--- config.mk ---
export PLATFORM = asap7
export DESIGN_NAME = uart_cmd_decoder
export DESIGN_NICKNAME = d
export VERILOG_FILES = /design/src/rtl/uart_cmd_decoder.sv
export SDC_FILE = /design/constraint.sdc
export NUM_CORES = 1
export LEC_CHECK = 0
export ABC_AREA = 1
export BUFFER_PORTS_ARGS = -buffer_cell BUFx4_ASAP7_75t_R
export CELL_PAD_IN_SITES_DETAIL_PLACEMENT = 0
export CELL_PAD_IN_SITES_GLOBAL_PLACEMENT = 1
export CORE_MARGIN = 1
export CORE_UTILIZATION = 46
export CORNER = BC
export CTS_CLUSTER_DIAMETER = 15
export DETAILED_ROUTE_END_ITERATION = 16
export PLACE_DENSITY_LB_ADDON = 0.1
export SLEW_MARGIN = 30
export SYNTH_ARGS = -nofsm -noshare
export SYNTH_HDL_FRONTEND = slang
export SYNTH_SLANG_ARGS = --single-unit
--- constraint.sdc ---
# times in ps, capacitances in fF
create_clock -name clk -period 253 [get_ports clk]
set_input_delay 25.3 -clock clk [delete_from_list [all_inputs] [get_ports clk]]
set_output_delay 25.3 -clock clk [all_outputs]
set_load 5 [all_outputs]
--- src/rtl/uart_cmd_decoder.sv ---
// ASCII command-line decoder: letter + optional hex operand + CR/LF, presented on valid/ready.
// Malformed lines raise a one-cycle error strobe and are dropped up to the next terminator.
module uart_cmd_decoder #(
  parameter  int ARG_W      = 24,
  localparam int MAX_DIGITS = ARG_W / 4
) (
  input  logic             clk,
  input  logic             anrst,
  input  logic [7:0]       rx_data,
  input  logic             rx_done,
  input  logic             rx_err,
  output logic             cmd_valid,
  input  logic             cmd_ready,
  output logic [7:0]       cmd_op,
  output logic [ARG_W-1:0] cmd_arg,
  output logic             cmd_has_arg,
  output logic             err_strobe,
  output logic [1:0]       err_code
);

  localparam int CNT_W = $clog2(MAX_DIGITS + 1);

  localparam logic [1:0] E_BADCHAR  = 2'd0;
  localparam logic [1:0] E_OVERFLOW = 2'd1;
  localparam logic [1:0] E_FRAMING  = 2'd2;
  localparam logic [1:0] E_OVERRUN  = 2'd3;

  typedef enum logic [1:0] {IDLE, ARG, HOLD, DISCARD} state_t;

  state_t           state;
  logic [CNT_W-1:0] count;
  logic             overrun;

  function automatic logic is_term(input logic [7:0] c);
    return (c == 8'h0D) || (c == 8'h0A);
  endfunction

  function automatic logic is_letter(input logic [7:0] c);
    return ((c >= 8'h41) && (c <= 8'h5A)) || ((c >= 8'h61) && (c <= 8'h7A));
  endfunction

  function automatic logic is_hex(input logic [7:0] c);
    return ((c >= 8'h30) && (c <= 8'h39)) || ((c >= 8'h41) && (c <= 8'h46)) ||
           ((c >= 8'h61) && (c <= 8'h66));
  endfunction

  // Letters 'A'-'F' and 'a'-'f' share the low nibble 1..6, offset by 9 to reach 10..15.
  function automatic logic [3:0] hex_nib(input logic [7:0] c);
    if (c <= 8'h39) return c[3:0];
    return c[3:0] + 4'd9;
  endfunction

  logic byte_ok;
  logic hold_event;

  assign byte_ok    = rx_done & ~rx_err;
  assign hold_event = rx_done | rx_err;

  always_ff @(posedge clk or negedge anrst) begin
    if (!anrst) begin
      state       <= IDLE;
      count       <= '0;
      overrun     <= 1'b0;
      cmd_valid   <= 1'b0;
      cmd_op      <= '0;
      cmd_arg     <= '0;
      cmd_has_arg <= 1'b0;
      err_strobe  <= 1'b0;
      err_code    <= '0;
    end else begin
      err_strobe <= 1'b0;
      unique case (state)
        IDLE: begin
          if (rx_err) begin
            err_strobe <= 1'b1;
            err_code   <= E_FRAMING;
            state      <= DISCARD;
          end else if (rx_done) begin
            if (is_letter(rx_data)) begin
              cmd_op  <= {rx_data[7:6], 1'b0, rx_data[4:0]};
              cmd_arg <= '0;
              count   <= '0;
              state   <= ARG;
            end else if (!is_term(rx_data) && (rx_data != 8'h20)) begin
              err_strobe <= 1'b1;
              err_code   <= E_BADCHAR;
              state      <= DISCARD;
            end
          end
        end

        ARG: begin
          if (rx_err) begin
            err_strobe <= 1'b1;
            err_code   <= E_FRAMING;
            state      <= DISCARD;
          end else if (rx_done) begin
            if (is_term(rx_data)) begin
              cmd_has_arg <= (count != '0);
              cmd_valid   <= 1'b1;
              state       <= HOLD;
            end else if (is_hex(rx_data)) begin
              if (count == CNT_W'(MAX_DIGITS)) begin
                err_strobe <= 1'b1;
                err_code   <= E_OVERFLOW;
                state      <= DISCARD;
              end else begin
                cmd_arg <= (cmd_arg << 4) | ARG_W'(hex_nib(rx_data));
                count   <= count + 1'b1;
              end
            end else begin
              err_strobe <= 1'b1;
              err_code   <= E_BADCHAR;
              state      <= DISCARD;
            end
          end
        end

        // Any byte arriving while a command waits is lost; the rest of its line must be skipped.
        HOLD: begin
          if (hold_event) begin
            err_strobe <= 1'b1;
            err_code   <= rx_err ? E_FRAMING : E_OVERRUN;
          end
          if (cmd_ready) begin
            cmd_valid <= 1'b0;
            overrun   <= 1'b0;
            state     <= (overrun || hold_event) ? DISCARD : IDLE;
          end else if (hold_event) begin
            overrun <= 1'b1;
          end
        end

        DISCARD: begin
          if (byte_ok && is_term(rx_data)) state <= IDLE;
        end
      endcase
    end
  end

endmodule
--- asap7_excerpts/config.mk ---
# Excerpt of asap7/config.mk
# The design's config.mk overrides what is set with ?=.
export DONT_USE_CELLS          = *x1p*_ASAP7* *xp*_ASAP7*
export DONT_USE_CELLS          += SDF* ICG*
export IO_PLACER_H             ?= M4
export IO_PLACER_V             ?= M5
export MIN_ROUTING_LAYER       ?= M2
export MIN_CLK_ROUTING_LAYER   ?= M4
export MAX_ROUTING_LAYER       ?= M7
--- asap7_excerpts/tech.lef ---
# Excerpt of asap7/lef/asap7_tech_1x_201209.lef
LAYER M1
  TYPE ROUTING ;
  DIRECTION VERTICAL ;
  PITCH 0.036 ;
  WIDTH 0.018 ;
END M1
LAYER M2
  TYPE ROUTING ;
  DIRECTION HORIZONTAL ;
  WIDTH 0.018 ;
  PITCH 0.045 0.036 ;
END M2
LAYER M3
  TYPE ROUTING ;
  DIRECTION VERTICAL ;
  PITCH 0.036 ;
  WIDTH 0.018 ;
END M3
LAYER M4
  TYPE ROUTING ;
  DIRECTION HORIZONTAL ;
  PITCH 0.048 ;
  WIDTH 0.024 ;
END M4
LAYER M5
  TYPE ROUTING ;
  DIRECTION VERTICAL ;
  PITCH 0.048 ;
  WIDTH 0.024 ;
END M5
LAYER M6
  TYPE ROUTING ;
  DIRECTION HORIZONTAL ;
  PITCH 0.064 ;
  WIDTH 0.032 ;
END M6
LAYER M7
  TYPE ROUTING ;
  DIRECTION VERTICAL ;
  PITCH 0.064 ;
  WIDTH 0.032 ;
  TYPE ROUTING ;
  DIRECTION VERTICAL ;
END M7
# Excerpt of asap7/lef/asap7sc7p5t_28_R_1x_220121a.lef
SITE asap7sc7p5t
  CLASS CORE ;
  SIZE 0.054 BY 0.270 ;
END asap7sc7p5t
--- asap7_excerpts/setRC.tcl ---
# Excerpt of asap7/setRC.tcl
# kohm/um and fF/um, for estimates until the routed wires are extracted.
set_layer_rc -layer M2 -resistance 4.62311E-02 -capacitance 1.84542E-01
set_layer_rc -layer M3 -resistance 3.63251E-02 -capacitance 1.53955E-01
set_layer_rc -layer M4 -resistance 2.03083E-02 -capacitance 1.89434E-01
set_layer_rc -layer M5 -resistance 1.93005E-02 -capacitance 1.71593E-01
set_layer_rc -layer M6 -resistance 1.18619E-02 -capacitance 1.76146E-01
set_layer_rc -layer M7 -resistance 1.25311E-02 -capacitance 1.47030E-01
set_wire_rc -signal -resistance 3.23151E-02 -capacitance 1.73323E-01
set_wire_rc -clock -resistance 5.13971E-02 -capacitance 1.44549E-01
--- asap7_excerpts/cells.lib ---
/* An excerpt, not the whole library; the values are those that the flow read. It holds, for a
   selection of cell families, the type with the most total area after synthesis (run 1). It also
   covers part of the worst setup path after synthesis (run 1). Delay tables are given for some arcs
   of that path. Where several tables fit an arc's edges, the slowest sets its delay; tables that
   set no delay on this path are left out. All files have the units and conditions of the first.
   Other cells, attributes and tables are omitted. */
/* asap7/lib/NLDM/asap7sc7p5t_AO_RVT_FF_nldm_211120.lib.gz */
library (asap7sc7p5t_AO_RVT_FF_nldm_211120) {
  delay_model : table_lookup;
  capacitive_load_unit (1,ff);
  leakage_power_unit : "1pW";
  time_unit : "1ps";
  voltage_unit : "1V";
  input_threshold_pct_fall : 50;
  input_threshold_pct_rise : 50;
  nom_temperature : 0;
  nom_voltage : 0.77;
  output_threshold_pct_fall : 50;
  output_threshold_pct_rise : 50;
  slew_lower_threshold_pct_fall : 10;
  slew_lower_threshold_pct_rise : 10;
  slew_upper_threshold_pct_fall : 90;
  slew_upper_threshold_pct_rise : 90;
  operating_conditions (PVT_0P77V_0C) {
    process : 1;
    temperature : 0;
    voltage : 0.77;
  }
  lu_table_template (delay_template_7x7_x1) {
    variable_1 : input_net_transition;
    variable_2 : total_output_net_capacitance;
  }
  cell (AOI21x1_ASAP7_75t_R) {
    area : 0.11664;
    pin (Y) {
      direction : output;
      function : "(!A1 * !B) + (!A2 * !B)";
      timing () {
        related_pin : "B";
        timing_sense : negative_unate;
        timing_type : combinational;
        when : "(A1 * !A2)";
        cell_rise (delay_template_7x7_x1) {
          index_1 ("5, 10, 20, 40, 80, 160, 320");
          index_2 ("0.36, 0.72, 1.44, 2.88, 5.76, 11.52, 23.04");
          values ( \
            "6.58224, 7.57425, 9.47029, 13.229, 20.5693, 35.1955, 64.3612", \
            "8.05003, 9.04459, 10.9626, 14.6989, 22.0752, 36.696, 65.8836", \
            "10.1169, 11.4443, 13.8547, 17.8818, 25.2913, 39.8242, 68.9943", \
            "12.9424, 14.6526, 17.8209, 23.0963, 31.6689, 46.3363, 75.462", \
            "16.785, 19.029, 23.0274, 29.9133, 41.2563, 59.0409, 88.1461", \
            "22.3696, 25.2988, 30.3598, 39.3327, 54.1722, 77.5126, 113.554", \
            "30.5717, 34.2711, 40.972, 52.4448, 71.599, 102.22, 149.492" \
          );
        }
      }
    }
    pin (A1) {
      direction : input;
      capacitance : 1.23979;
    }
    pin (A2) {
      direction : input;
      capacitance : 1.08977;
    }
    pin (B) {
      direction : input;
      capacitance : 1.24162;
    }
  }
}
/* asap7/lib/NLDM/asap7sc7p5t_INVBUF_RVT_FF_nldm_220122.lib.gz */
library (asap7sc7p5t_INVBUF_RVT_FF_nldm_211120) {
  cell (INVx1_ASAP7_75t_R) {
    area : 0.04374;
    leakage_power () {
      value : 32.6162;
    }
    pin (Y) {
      direction : output;
      function : "!A";
    }
    pin (A) {
      direction : input;
      capacitance : 0.683716;
    }
  }
}
/* asap7/lib/NLDM/asap7sc7p5t_SIMPLE_RVT_FF_nldm_211120.lib.gz */
library (asap7sc7p5t_SIMPLE_RVT_FF_nldm_250407) {
  lu_table_template (delay_template_7x7) {
    variable_1 : input_net_transition;
    variable_2 : total_output_net_capacitance;
  }
  cell (AND2x4_ASAP7_75t_R) {
    area : 0.1458;
    pin (Y) {
      direction : output;
      function : "(A * B)";
      timing () {
        related_pin : "A";
        timing_sense : positive_unate;
        timing_type : combinational;
        cell_rise (delay_template_7x7) {
          index_1 ("5, 10, 20, 40, 80, 160, 320");
          index_2 ("2.88, 5.76, 11.52, 23.04, 46.08, 92.16, 184.32");
          values ( \
            "14.1591, 16.6576, 20.9702, 28.8884, 44.2646, 74.8238, 135.855", \
            "15.1338, 17.6328, 21.9474, 29.8748, 45.2522, 75.8174, 136.846", \
            "16.8354, 19.3491, 23.6948, 31.6259, 47.0055, 77.5706, 138.591", \
            "19.2631, 21.8257, 26.2379, 34.2473, 49.6735, 80.2376, 141.254", \
            "22.5092, 25.1424, 29.6168, 37.6645, 53.1453, 83.7773, 144.788", \
            "26.2042, 29.0096, 33.6181, 41.7608, 57.2003, 87.833, 148.959", \
            "29.3374, 32.5218, 37.4749, 45.8641, 61.4765, 92.1453, 153.268" \
          );
        }
      }
    }
    pin (A) {
      direction : input;
      capacitance : 1.12829;
    }
    pin (B) {
      direction : input;
      capacitance : 1.0873;
    }
  }
  cell (AND3x1_ASAP7_75t_R) {
    area : 0.08748;
    cell_leakage_power : 64.4823;
    leakage_power () {
      value : 64.4823;
    }
    pin (Y) {
      direction : output;
      function : "(A * B * C)";
    }
    pin (A) {
      direction : input;
      capacitance : 0.653322;
    }
    pin (B) {
      direction : input;
      capacitance : 0.612447;
    }
    pin (C) {
      direction : input;
      capacitance : 0.645417;
    }
  }
  cell (NAND2x2_ASAP7_75t_R) {
    area : 0.1458;
    cell_leakage_power : 146.047;
    leakage_power () {
      value : 146.047;
    }
    pin (Y) {
      direction : output;
      function : "(!A) + (!B)";
    }
    pin (A) {
      direction : input;
      capacitance : 2.09909;
    }
    pin (B) {
      direction : input;
      capacitance : 2.22176;
    }
  }
  cell (NOR2x2_ASAP7_75t_R) {
    area : 0.1458;
    pin (Y) {
      direction : output;
      function : "(!A * !B)";
      timing () {
        related_pin : "B";
        timing_sense : negative_unate;
        timing_type : combinational;
        cell_rise (delay_template_7x7) {
          index_1 ("5, 10, 20, 40, 80, 160, 320");
          index_2 ("1.44, 2.88, 5.76, 11.52, 23.04, 46.08, 92.16");
          values ( \
            "6.09016, 8.06951, 11.8775, 19.3542, 34.1921, 63.8194, 123.039", \
            "7.48035, 9.57951, 13.4041, 20.9057, 35.7729, 65.4195, 124.63", \
            "9.25752, 12.0381, 16.54, 24.08, 38.9748, 68.6449, 127.871", \
            "11.6423, 15.2468, 21.14, 30.3126, 45.4381, 75.0007, 134.34", \
            "14.76, 19.5049, 27.2185, 39.2934, 57.8292, 88.1072, 147.358", \
            "18.9692, 25.131, 35.1373, 51.0353, 75.4672, 112.901, 173.518", \
            "24.5708, 32.5985, 45.5831, 66.4232, 98.5469, 147.987, 223.113" \
          );
        }
      }
    }
    pin (A) {
      direction : input;
      capacitance : 2.10831;
    }
    pin (B) {
      direction : input;
      capacitance : 2.22658;
    }
  }
}
/* asap7/lib/NLDM/asap7sc7p5t_SEQ_RVT_FF_nldm_220123.lib */
library (asap7sc7p5t_SEQ_RVT_FF_nldm_220123) {
  cell (DFFASRHQNx1_ASAP7_75t_R) {
    area : 0.37908;
    leakage_power () {
      value : 190.671;
    }
    pin (QN) {
      direction : output;
      function : "IQN";
    }
    pin (CLK) {
      direction : input;
      capacitance : 0.503152;
    }
    pin (D) {
      direction : input;
      capacitance : 0.623429;
    }
    pin (RESETN) {
      direction : input;
      capacitance : 0.802909;
    }
    pin (SETN) {
      direction : input;
      capacitance : 1.16446;
    }
    ff (IQN,IQNN) {
      clear : "!SETN";
      clocked_on : "CLK";
      next_state : "!D";
      preset : "!RESETN";
    }
  }
}
Cells and area after synthesis (run 1), for the excerpt's cell types
Cells by type: DFFASRHQNx1 (number 42, total area 15.921 um^2); NAND2x2 (number 47, total area 6.853 um^2); INVx1 (number 61, total area 2.668 um^2); AND3x1 (number 30, total area 2.624 um^2); AOI21x1 (number 12, total area 1.400 um^2); NOR2x2 (number 7, total area 1.021 um^2); AND2x4 (number 1, total area 0.146 um^2); types not in the excerpt (25) (number 165, total area 16.388 um^2); all cells (number 365, total area 47.020 um^2).

Worst setup path after synthesis (run 1), arc by arc
OpenSTA, ideal clock, no wires.

Path type: register -> register. Clock arrival at the launching flip-flop: 0.0 ps.

Arc by arc: DFFASRHQNx1 (arc CLK->QN, edge in and out rise->rise, input transition 0.0 ps, fanout 6, load 5.72 fF, cell delay 54.3 ps, arrival at the output 54.3 ps); AND3x1 (arc C->Y, edge in and out rise->rise, input transition 43.6 ps, fanout 2, load 2.51 fF, cell delay 27.0 ps, arrival at the output 81.3 ps); AND2x4 (arc A->Y, edge in and out rise->rise, input transition 19.8 ps, fanout 1, load 2.88 fF, cell delay 16.8 ps, arrival at the output 98.2 ps); NAND3x2 (arc A->Y, edge in and out rise->fall, input transition 8.5 ps, fanout 5, load 6.02 fF, cell delay 11.3 ps, arrival at the output 109.5 ps); NOR2x2 (arc B->Y, edge in and out fall->rise, input transition 20.5 ps, fanout 3, load 2.79 fF, cell delay 11.9 ps, arrival at the output 121.4 ps); NOR2x1 (arc B->Y, edge in and out rise->fall, input transition 15.2 ps, fanout 1, load 1.24 fF, cell delay 9.7 ps, arrival at the output 131.1 ps); AOI21x1 (arc B->Y, edge in and out fall->rise, input transition 12.1 ps, fanout 9, load 12.76 fF, cell delay 40.5 ps, arrival at the output 171.6 ps); BUFx12f (arc A->Y, edge in and out rise->rise, input transition 77.9 ps, fanout 10, load 22.18 fF, cell delay 28.4 ps, arrival at the output 200.0 ps); NAND2x2 (arc B->Y, edge in and out rise->fall, input transition 18.1 ps, fanout 1, load 2.22 fF, cell delay 8.7 ps, arrival at the output 208.7 ps); NAND2x2 (arc B->Y, edge in and out fall->rise, input transition 11.0 ps, fanout 1, load 0.62 fF, cell delay 6.9 ps, arrival at the output 215.6 ps).

Data arrival time: 215.6 ps. Data required time: 238.1 ps. Path slack: 22.5 ps.

==> results.md, run 1 <==
- GP Congestion: 0.503
- Vias in the first global route: 3001
- Setup_tns: 0 ps
- Most frequent cell after synthesis: NAND2x1
- Synthesized flop and latch total: 42
- Num CTS Buffers: 5
- Synth cell types: 32
- Compound-Gate Fraction of Synth Area: 10.7%
- PnR Total Power: 1.06 mW
- Routed Antenna Nets: 0
- Share of the synthesized area in the top cell type: 33.9%
- Fmax: 4300 MHz
- Clock Path Buffers: 2
- Critical path cell sequence: INVx3 -> NOR2x2 -> AND3x1 -> INVx1 -> NOR2x1 -> NOR2x1 -> AOI21x1 -> BUFx6f -> NAND2x2 -> NAND2x2
- Final hold vios: 0
- Fin util: 55.2%
- Initial Util: 46.9%
- Post-synthesis simple-gate area fraction: 43.1%
- Via density per instance: 5.72
- I/O Buffers: 48
- Mapped Area: 47.0 sq um
- Fillcell total: 577
- Worst r2r path cells: 10
- Tot GR Track Use: 6.91%
- PwrDens: 19100 nW/um^2
- Final slew viol count: 0
- Maximum fanout along the worst path: 16
- Status: complete, no violations
- Arr. time, crit path: 258 ps
- Adder-Cell Fraction of Synth Area: 0%
- Min cycle time layout: 232 ps
- Avg WL per Cell: 1.48 um
- Crit share post-route: 91.8%
- Worst skew pair latency: 40 ps
- Clk_skew: 3.94 ps
- Largest family of logic cells by synthesized area: simple AND/OR/NAND/NOR gates
- Die extent in y: 12.1 um
- I/O Pins: 50
- Initial DRC count: 59
- Register area share after synthesis: 33.9%
- CP max stage delay: 65 ps
- DP Wirelength: 600 um
- CP Capture Type: flop
- Clock root cell: BUFx2
- Setup violators final: 0
- WS Path Type: reg2reg
- Max rail drop VDD: 5440 uV
- First-pass GRT wire length: 1.34 mm
- Reg clk slew, reported paths: 27 ps
- RR Startpoint: state[1]$_DFFE_PN0P_
- Max-Cap Viols: 0
- Remaining DRCs: 0
- Antenna diodes: 0
- Startpoint types: flop
- Leading area contributor after synthesis: DFFASRHQNx1
- Via count: 3001
- Slowest cell on the critical path: DFFASRHQNx1
- Routed WL: 778 um
- CP Data Required Time: 279 ps
- R2R setup slack: 21 ps
- Sw frac: 47.1%
- Seq pwr share: 29.2%
- CTS tree: done
- Core Footprint: 100 sq um
- Tightest Pin Transition: 90.4 ps
- Clock sinks: 42
- Combinational power share: 55.6%
- Gate Count Post-Synth: 365
- Total Die Area: 147 sq um
- Synth warn: 1
- Ys async rst share: 100%
- Slew margin rel.: 71.8%
- Total grt overflow: 0
- Sw Pwr: 0.498 mW
- Synth Flop Type: DFFASRHQNx1
- Chip Width: 12.1 um
- Worst Hold Class: in2async
- FF-to-FF End: cmd_arg[20]$_DFFE_PN0P_
- Area delta synth->final: 17.7%
- Nets: 464
- Largest cells by area after synthesis: DFFASRHQNx1 (34%), NAND2x2 (15%), NAND2x1 (12%), INVx1 (5.7%), AND3x1 (5.6%)
- H-tree depth: 2
- Num rows: 37
- First drt pass iteration count: 3
- Leak Pwr: 30.6 nW
- Pin count of the biggest net entering global routing: 43
- Share of layout cells above drive strength 1: 31.0%
- Internal power: 0.561 mW
- Mean post-synth cell area: 0.129 sq um
- Synth cell count leaders: NAND2x1 (63), INVx1 (61), NAND2x2 (47)
- Unrepaired setup endpoints after global routing: no
- XOR/XNOR share of the synthesized area: 1.02%
- Clk pwr share: 15.2%
## metal layers
layer / routed length [um] / share of wire (%) / global-route usage [%]
M5: 30 / 3.9 / 2.04
M3: 387 / 50 / 14.0
M4: 48 / 6.2 / 2.03
M6: 0 / 0 / 0
M7: 0 / 0 / 0
M2: 313 / 40 / 15.6
## power groups by stage
stage                     clock (mW)  combinational [mW]  sequential [mW]
after detailed placement           0               0.593            0.315
after global routing           0.171               0.618            0.313
after floorplan                    0               0.493            0.305
final                          0.161               0.588            0.310
after global placement             0               0.591            0.315
after CTS                      0.165               0.595            0.309
## worst max path at each step
stage	startpoint	endpoint	slack (ps)
after detailed placement	state[1]$_DFFE_PN0P_	cmd_arg[14]$_DFFE_PN0P_	27
after global routing	state[1]$_DFFE_PN0P_	count[1]$_DFFE_PN0P_	12
after floorplan	state[0]$_DFFE_PN0P_	cmd_arg[10]$_DFFE_PN0P_	22
final	state[1]$_DFFE_PN0P_	cmd_arg[20]$_DFFE_PN0P_	21
after CTS	state[1]$_DFFE_PN0P_	cmd_arg[20]$_DFFE_PN0P_	22
after global placement	state[1]$_DFFE_PN0P_	cmd_arg[23]$_DFFE_PN0P_	30
## critical path: cells and delay by family (launching register included)
family	cells	cell delay, ps
and+or+nand+nor	6	77
DFF	1	65
buffers and inverters	3	54
AOI/OAI and AO/OA	1	13
## metrics by stage
step	instance area [sq um]	hold slack, ps	worst slack, ps	cells
after floorplan	48.8	8.40	22.5	406
after global placement	54.5	39.1	30.0	517
after detailed placement	54.5	39.2	26.6	517
after CTS	55.4	3.27	21.7	525
after global routing	55.4	1.54	12.5	525
final	55.4	3.57	20.7	525
## registers in the layout (all words and copies together) (netlist names)
register	cells
cmd_op	7
err_strobe	1
err_code	2
cmd_valid	1
cmd_has_arg	1
state	2
cmd_arg	24
overrun	1
count	3
## layout by cell type, fill, tap and decap left out, drive strengths merged
cell,count
AND2,4
AND3,30
AO21,11
AO22,1
AOI21,12
BUF,62
DFFASRHQN,42
INV,69
NAND2,110
NAND3,4
NOR2,34
NOR3,3
OA21,5
OA211,1
OAI21,15
OAI22,1
OR2,1
TIEHI,42
TIELO,1
XOR2,3
## final cells by class
| cell class | count | area, sq um | share of cell area, % |
|---|---|---|---|
| timing repair buffer | 55 | 5.61 | 10.1 |
| tap | 74 | 2.16 | 3.90 |
| multi-input combinational | 235 | 25.7 | 46.5 |
| tie | 43 | 1.88 | 3.40 |
| inverter | 69 | 3.21 | 5.79 |
| clock buffer | 7 | 0.831 | 1.50 |
| sequential | 42 | 15.9 | 28.8 |
## repair_timing
action	CTS	global route
hold buffers	1	0
gates resized for setup	0	0
endpoints found under the hold margin	33	0
endpoints found under the setup margin	0	0
setup buffers	0	0
## kinds of logic after synthesis
family	after synthesis
DFF	42
AOI/OAI and AO/OA	46
and+or+nand+nor	186
xor gates and xnor gates	3
buffers and inverters	86
other	2
(Power assumes the default switching activity.)
==> run 2: changes to the inputs <==
--- a/config.mk
+++ b/config.mk
@@ -5,8 +5,8 @@
 export SDC_FILE = /design/constraint.sdc
 export NUM_CORES = 1
 export LEC_CHECK = 0
-export ABC_AREA = 1
 export BUFFER_PORTS_ARGS = -buffer_cell BUFx4_ASAP7_75t_R
+export CAP_MARGIN = 25
 export CELL_PAD_IN_SITES_DETAIL_PLACEMENT = 0
 export CELL_PAD_IN_SITES_GLOBAL_PLACEMENT = 1
 export CORE_MARGIN = 1
==> run 2 against run 1 <==
Register-to-register slack better by 7 ps. Die area is 6.5% lower. Clock skew about the same. Critical path depth is 3 lower. Clock power barely moved. Largest cell class unchanged. Setup slack improved by 7.2 ps. Sequential share of layout area rose by 2.0 points. Sequential cell count unchanged. Combinational power rose by 38%. Clock-buffer cell count up 1. Sequential power up 45%.
==> results.md, run 2 <==
- Post-Place Cells: 470
- Via count: 3277
- CP max stage delay: 57 ps
- GP Congestion: 0.536
- Final slew viol count: 0
- Min cycle time layout: 225 ps
- CTS tree: done
- WP buf/inv: 2
- Num rows: 35
- Share of the synthesized area in the top cell type: 36.7%
- Slew margin rel.: 66.7%
- DP Wirelength: 633 um
- PwrDens: 27400 nW/um^2
- Final setup margin: 27.8 ps
- Synth warn: 1
- Total Die Area: 137 sq um
- Internal power: 0.837 mW
- Largest regs: cmd_arg: 24 flops, cmd_op: 7 flops, count: 3 flops
- Vias in the first global route: 2958
- R2R setup slack: 28 ps
- Post-CTS sizing: 0
- Clk pwr share: 11.1%
- Fmax: 4440 MHz
- Nets: 422
- WS Path Type: reg2reg
- Synth cell types: 41
- Avg WL per Cell: 1.84 um
- Dpl ws: 9.40 ps
- Startpoint types: flop
- Tightest Pin Transition: 107 ps
- Routed WL: 883 um
- Via density per instance: 6.83
- Mapped Area: 43.3 sq um
- First drt pass iteration count: 2
- Seq pwr share: 31.6%
- Hold_buf cts: 2
- Pin count of the biggest net entering global routing: 43
- CP Capture Type: flop
- Share of layout cells above drive strength 1: 32.2%
- Routed Antenna Nets: 0
- Setup violators final: 0
- Combinational power share: 57.3%
- CP Data Required Time: 289 ps
- Core Footprint: 91.3 sq um
- Total grt overflow: 0
- I/O Buffers: 48
- Remaining DRCs: 0
- Most frequent cell after synthesis: INVx1
- FF-to-FF End: cmd_arg[10]$_DFFE_PN0P_
- Register area share after synthesis: 36.7%
- RR Startpoint: state[1]$_DFFE_PN0P_
- Largest cells by area after synthesis: DFFASRHQNx1 (37%), AND4x1 (6.1%), INVx1 (5.0%), AND2x2 (4.4%), AOI211x1 (4.4%)
- Initial DRC count: 85
- Crit share post-route: 89.0%
- Worst r2r path cells: 7
- Chip Width: 11.7 um
- Setup_tns: 0 ps
- Slowest cell on the critical path: DFFASRHQNx1
- Gate Count Post-Synth: 326
- Clock Path Buffers: 2
- First-pass GRT wire length: 1.44 mm
- Max reg flops: 24
- CP delay by family, top: simple AND/OR/NAND/NOR gates
- H-tree depth: 2
- Reg clk slew, reported paths: 28 ps
- Critical path cell sequence: INVx1 -> OR4x1 -> AOI21x1 -> NOR2x2 -> BUFx6f -> AND2x2 -> OR3x1
- Worst Hold Class: in2async
- I/O Pins: 50
- Unrepaired setup endpoints after global routing: no
- Max rail drop VDD: 6630 uV
- Area delta synth->final: 19.3%
- Synth Flop Type: DFFASRHQNx1
- Postcts setup bufs: 0
- Mean post-synth cell area: 0.133 sq um
- Maximum fanout along the worst path: 15
- Synth cell count leaders: INVx1 (50), DFFASRHQNx1 (42), AND4x1 (26)
- Most frequent cells in the layout: INVx1 (50), BUFx4 (48), DFFASRHQNx1 (42), TIEHIx1 (42), AND4x1 (26)
- Crit path depth: 7
- Synthesized flop and latch total: 42
- Worst skew pair latency: 40 ps
- Clock root cell: BUFx2
- Status: complete, no violations
- Commonest non-fill, non-tap cell in the layout: INVx1
- Sw frac: 41.0%
- Sw Pwr: 0.581 mW
- Clk_skew: 3.90 ps
- Final hold vios: 0
- Max-Cap Viols: 0
- Top reg by flops: cmd_arg
- Ys async rst share: 100%
- Die extent in y: 11.7 um
- Tot GR Track Use: 8.01%
- Initial Util: 47.5%
- Clock sinks: 42
- Antenna diodes: 0
- Leading area contributor after synthesis: DFFASRHQNx1
- Final cell count without fillers: 480
- Leak Pwr: 28.9 nW
- Arr. time, crit path: 262 ps
- Num CTS Buffers: 5
## run 2: cells by family (layout without fill, tap and decap cells)
logic type	Yosys count	after routing	share of synthesized area, %
AND/OR/NAND/NOR	133	133	29.3
XOR/XNOR	4	4	1.48
buffers and inverters	77	120	11.0
AO/OA/AOI/OAI	68	68	21.3
flip-flops	42	42	36.7
other	2	43	0.202
## run 2: power by group through the flow
| stage | Combinational [mW] | Sequential [mW] | Clock (mW) |
|---|---|---|---|
| 3_3_place_gp | 0.812 | 0.456 | 0 |
| 5_1_grt | 0.849 | 0.454 | 0.168 |
| 2_1_floorplan | 0.615 | 0.449 | 0 |
| 4_1_cts | 0.819 | 0.448 | 0.161 |
| 6_report | 0.812 | 0.448 | 0.158 |
| 3_5_place_dp | 0.815 | 0.457 | 0 |
## run 2: layer usage
layer	share of wire [%]	wire (um)	track usage, %	vias up
M6	0	0	0	0
M7	0	0	0	-
M4	8.2	72	2.59	31
M2	42	374	19.7	1811
M1	-	-	-	1258
M5	2.9	26	1.83	0
M3	46	409	15.1	177
## run 2: worst max path at each step
stage                         start                       to  slack, ps
6_report       state[1]$_DFFE_PN0P_  cmd_arg[10]$_DFFE_PN0P_         28
5_1_grt        state[1]$_DFFE_PN0P_   cmd_arg[8]$_DFFE_PN0P_         24
4_1_cts        state[1]$_DFFE_PN0P_   cmd_arg[7]$_DFFE_PN0P_         31
3_5_place_dp             rx_data[2]  cmd_arg[19]$_DFFE_PN0P_          9
3_3_place_gp             rx_data[2]  cmd_arg[23]$_DFFE_PN0P_         11
2_1_floorplan  count[0]$_DFFE_PN0P_  err_code[0]$_DFFE_PN0P_         37
## run 2: per-stage QoR
| step | hold WS (ps) | util (%) | area, sq um | power, mW |
|---|---|---|---|---|
| after floorplan | 8.40 | - | 45.1 | 1.06 |
| after global placement | 38.8 | 55.5 | 50.7 | 1.27 |
| after detailed placement | 38.9 | 55.5 | 50.7 | 1.27 |
| after CTS | 2.75 | 56.6 | 51.7 | 1.43 |
| after global routing | 0.172 | 56.6 | 51.7 | 1.47 |
| final | 3.19 | 56.6 | 51.7 | 1.42 |
## run 2: layout make-up
type,instances,area (sq um)
fillers,525,39.6
tie cells,43,1.88
well taps,70,2.04
multi-input cells,205,22.6
inverters,50,2.19
clock buffers,8,0.846
flip-flops and latches,42,15.9
repair buffers,62,6.27
## run 2: worst reg2reg max path: stages, from the launching register on
cell,delay (ps)
DFFASRHQNx1,57
INVx1,23
OR4x1,31
AOI21x1,18
NOR2x2,28
BUFx6f,26
AND2x2,20
OR3x1,20
==> run 3: changes to the inputs <==
==> constraint.sdc (replaced) <==
# times in ps, capacitances in fF
create_clock -name clk -period 253 [get_ports clk]
set_input_delay 50.6 -clock clk [delete_from_list [all_inputs] [get_ports clk]]
set_output_delay 50.6 -clock clk [all_outputs]
set_load 5 [all_outputs]
==> run 3 against run 2 <==
Critical path depth fell by 1. Highest routed layer unchanged. Combinational power about the same. Clock power about the same. Largest power group unchanged. Cell count increased by 1.3%. Clock-buffer cell count shrank 1. Global-route usage rose by 0.13 points. Setup slack gained 2.3 ps.
==> results.md, run 3 (synthesized netlist as in run 2, its figures left out) <==
- Status: complete, no violations
- Antenna diodes: 0
- Num rows: 35
- Unrepaired setup endpoints after global routing: no
- PwrDens: 27200 nW/um^2
- WP buf/inv: 2
- I/O Buffers: 48
- GP Congestion: 0.542
- Initial Util: 47.5%
- Min cycle time layout: 223 ps
- Setup violators final: 0
- DP Wirelength: 652 um
- I/O Pins: 50
- Via count: 3282
- Final slew viol count: 0
- Fillcell total: 533
- Total grt overflow: 0
- Via density per instance: 6.75
- Remaining DRCs: 0
- WS Path Type: reg2reg
- Worst Hold Class: in2async
- Slowest cell on the critical path: DFFASRHQNx1
- Postcts setup bufs: 0
- H-tree depth: 2
- Max-Cap Viols: 0
- Max reg flops: 24
- CP max stage delay: 60 ps
- PnR Total Power: 1.42 mW
- CP Capture Type: flop
- Maximum fanout along the worst path: 36
- Startpoint types: flop
- Hold_buf cts: 0
- First-pass GRT wire length: 1.46 mm
- Nets: 428
- CTS tree: done
- Chip Width: 11.7 um
- Largest regs: cmd_arg: 24 flops, cmd_op: 7 flops, count: 3 flops
- Reg clk slew, reported paths: 30 ps
- Worst skew pair latency: 42 ps
- Arr. time, crit path: 250 ps
- Critical path cell sequence: INVx1 -> OR3x1 -> BUFx6f -> NAND3x1 -> AO31x2 -> OA21x2
- Crit share post-route: 88.1%
- Final hold vios: 0
- Share of layout cells above drive strength 1: 33.2%
- CP delay by family, top: simple AND/OR/NAND/NOR gates
- Commonest non-fill, non-tap cell in the layout: INVx1
- Tightest Pin Transition: 106 ps
- Top reg by flops: cmd_arg
- Routed Antenna Nets: 0
- Max rail drop VDD: 7020 uV
- Avg WL per Cell: 1.85 um
- First drt pass iteration count: 3
- Post-DP Area: 51.5 sq um
- Most frequent cells in the layout: INVx1 (50), BUFx4 (48), DFFASRHQNx1 (42), TIEHIx1 (42), AND4x1 (26)
- Vias in the first global route: 3063
- Core Footprint: 91.3 sq um
- Fmax: 4490 MHz
- Routed WL: 900 um
- Post-CTS sizing: 0
- Clk_skew: 3.66 ps
- Tot GR Track Use: 8.15%
- Initial DRC count: 69
- Finished Cell Area: 52.4 sq um
- R2R setup slack: 30 ps
- Clock Path Buffers: 2
- Clock sinks: 42
- Slew margin rel.: 66.8%
- Clock root cell: BUFx2
- Leak Pwr: 29.6 nW
- Pin count of the biggest net entering global routing: 43
- Total Die Area: 137 sq um
- Area delta synth->final: 20.9%
- CP Data Required Time: 280 ps
- Die extent in y: 11.7 um
- Num CTS Buffers: 5
==> run 3: cell count changes in the layout (fill, tap and decap cells not counted) <==
cell    before  now
BUFx3        9   15
BUFx6f       3    5
BUFx2        8    5
INVx4        0    1
==> run 3: report_power, final <==
part / internal, mW / switching, mW / leakage (nW)
logic: 0.376 / 0.434 / 24.0
registers: 0.386 / 0.0661 / 5.00
clock network: 0.0742 / 0.0872 / 0.663
==> run 3: per-stage QoR <==
step           TNS (ps)  util (%)  instances  worst slack, ps  hold WS [ps]
2_1_floorplan         0         -        367             15.9          33.7
3_3_place_gp          0      56.4        478             2.89          39.6
5_1_grt               0      57.4        486             23.2          15.9
6_report              0      57.4        486             30.1          17.5
3_5_place_dp      -6.03      56.4        478            -1.24          39.7
4_1_cts               0      57.4        486             27.7          17.0
==> run 3: cell type report <==
| cell class | instances | area, sq um | share of cell area [%] |
|---|---|---|---|
| Multi-Input combinational cell | 205 | 22.6 | 43.1 |
| Tap cell | 70 | 2.04 | 3.90 |
| Timing Repair Buffer | 68 | 6.94 | 13.2 |
| Clock buffer | 7 | 0.773 | 1.47 |
| Tie cell | 43 | 1.88 | 3.59 |
| Clock inverter | 1 | 0.0875 | 0.167 |
| Sequential cell | 42 | 15.9 | 30.4 |
| Inverter | 50 | 2.19 | 4.17 |
==> run 3: path summary, 6_finish.rpt <==
| path | from | end | depth (start not counted) |
|---|---|---|---|
| setup / recovery | count[0]$_DFFE_PN0P_ | state[1]$_DFFE_PN0P_ | 6 |
| hold / removal | anrst | cmd_op[7]$_DFFE_PN0P_ | 1 |
| setup reg to reg | count[0]$_DFFE_PN0P_ | state[1]$_DFFE_PN0P_ | 6 |
| hold reg to reg | cmd_has_arg$_DFFE_PN0P_ | cmd_has_arg$_DFFE_PN0P_ | 1 |
| max in group asynchronous | anrst | count[1]$_DFFE_PN0P_ | 1 |
| min in group clk | cmd_ready | overrun$_DFFE_PN0P_ | 2 |
==> run 3: layer usage <==
metal | global-route usage [%] | share of wire [%] | up-vias | wire length, um
M2 | 19.4 | 41 | 1828 | 366
M3 | 16.2 | 48 | 153 | 433
M5 | 1.86 | 3.0 | 0 | 27
M6 | 0 | 0 | 0 | 0
M4 | 2.35 | 7.9 | 31 | 71
M1 | - | - | 1270 | -
M7 | 0 | 0 | - | 0
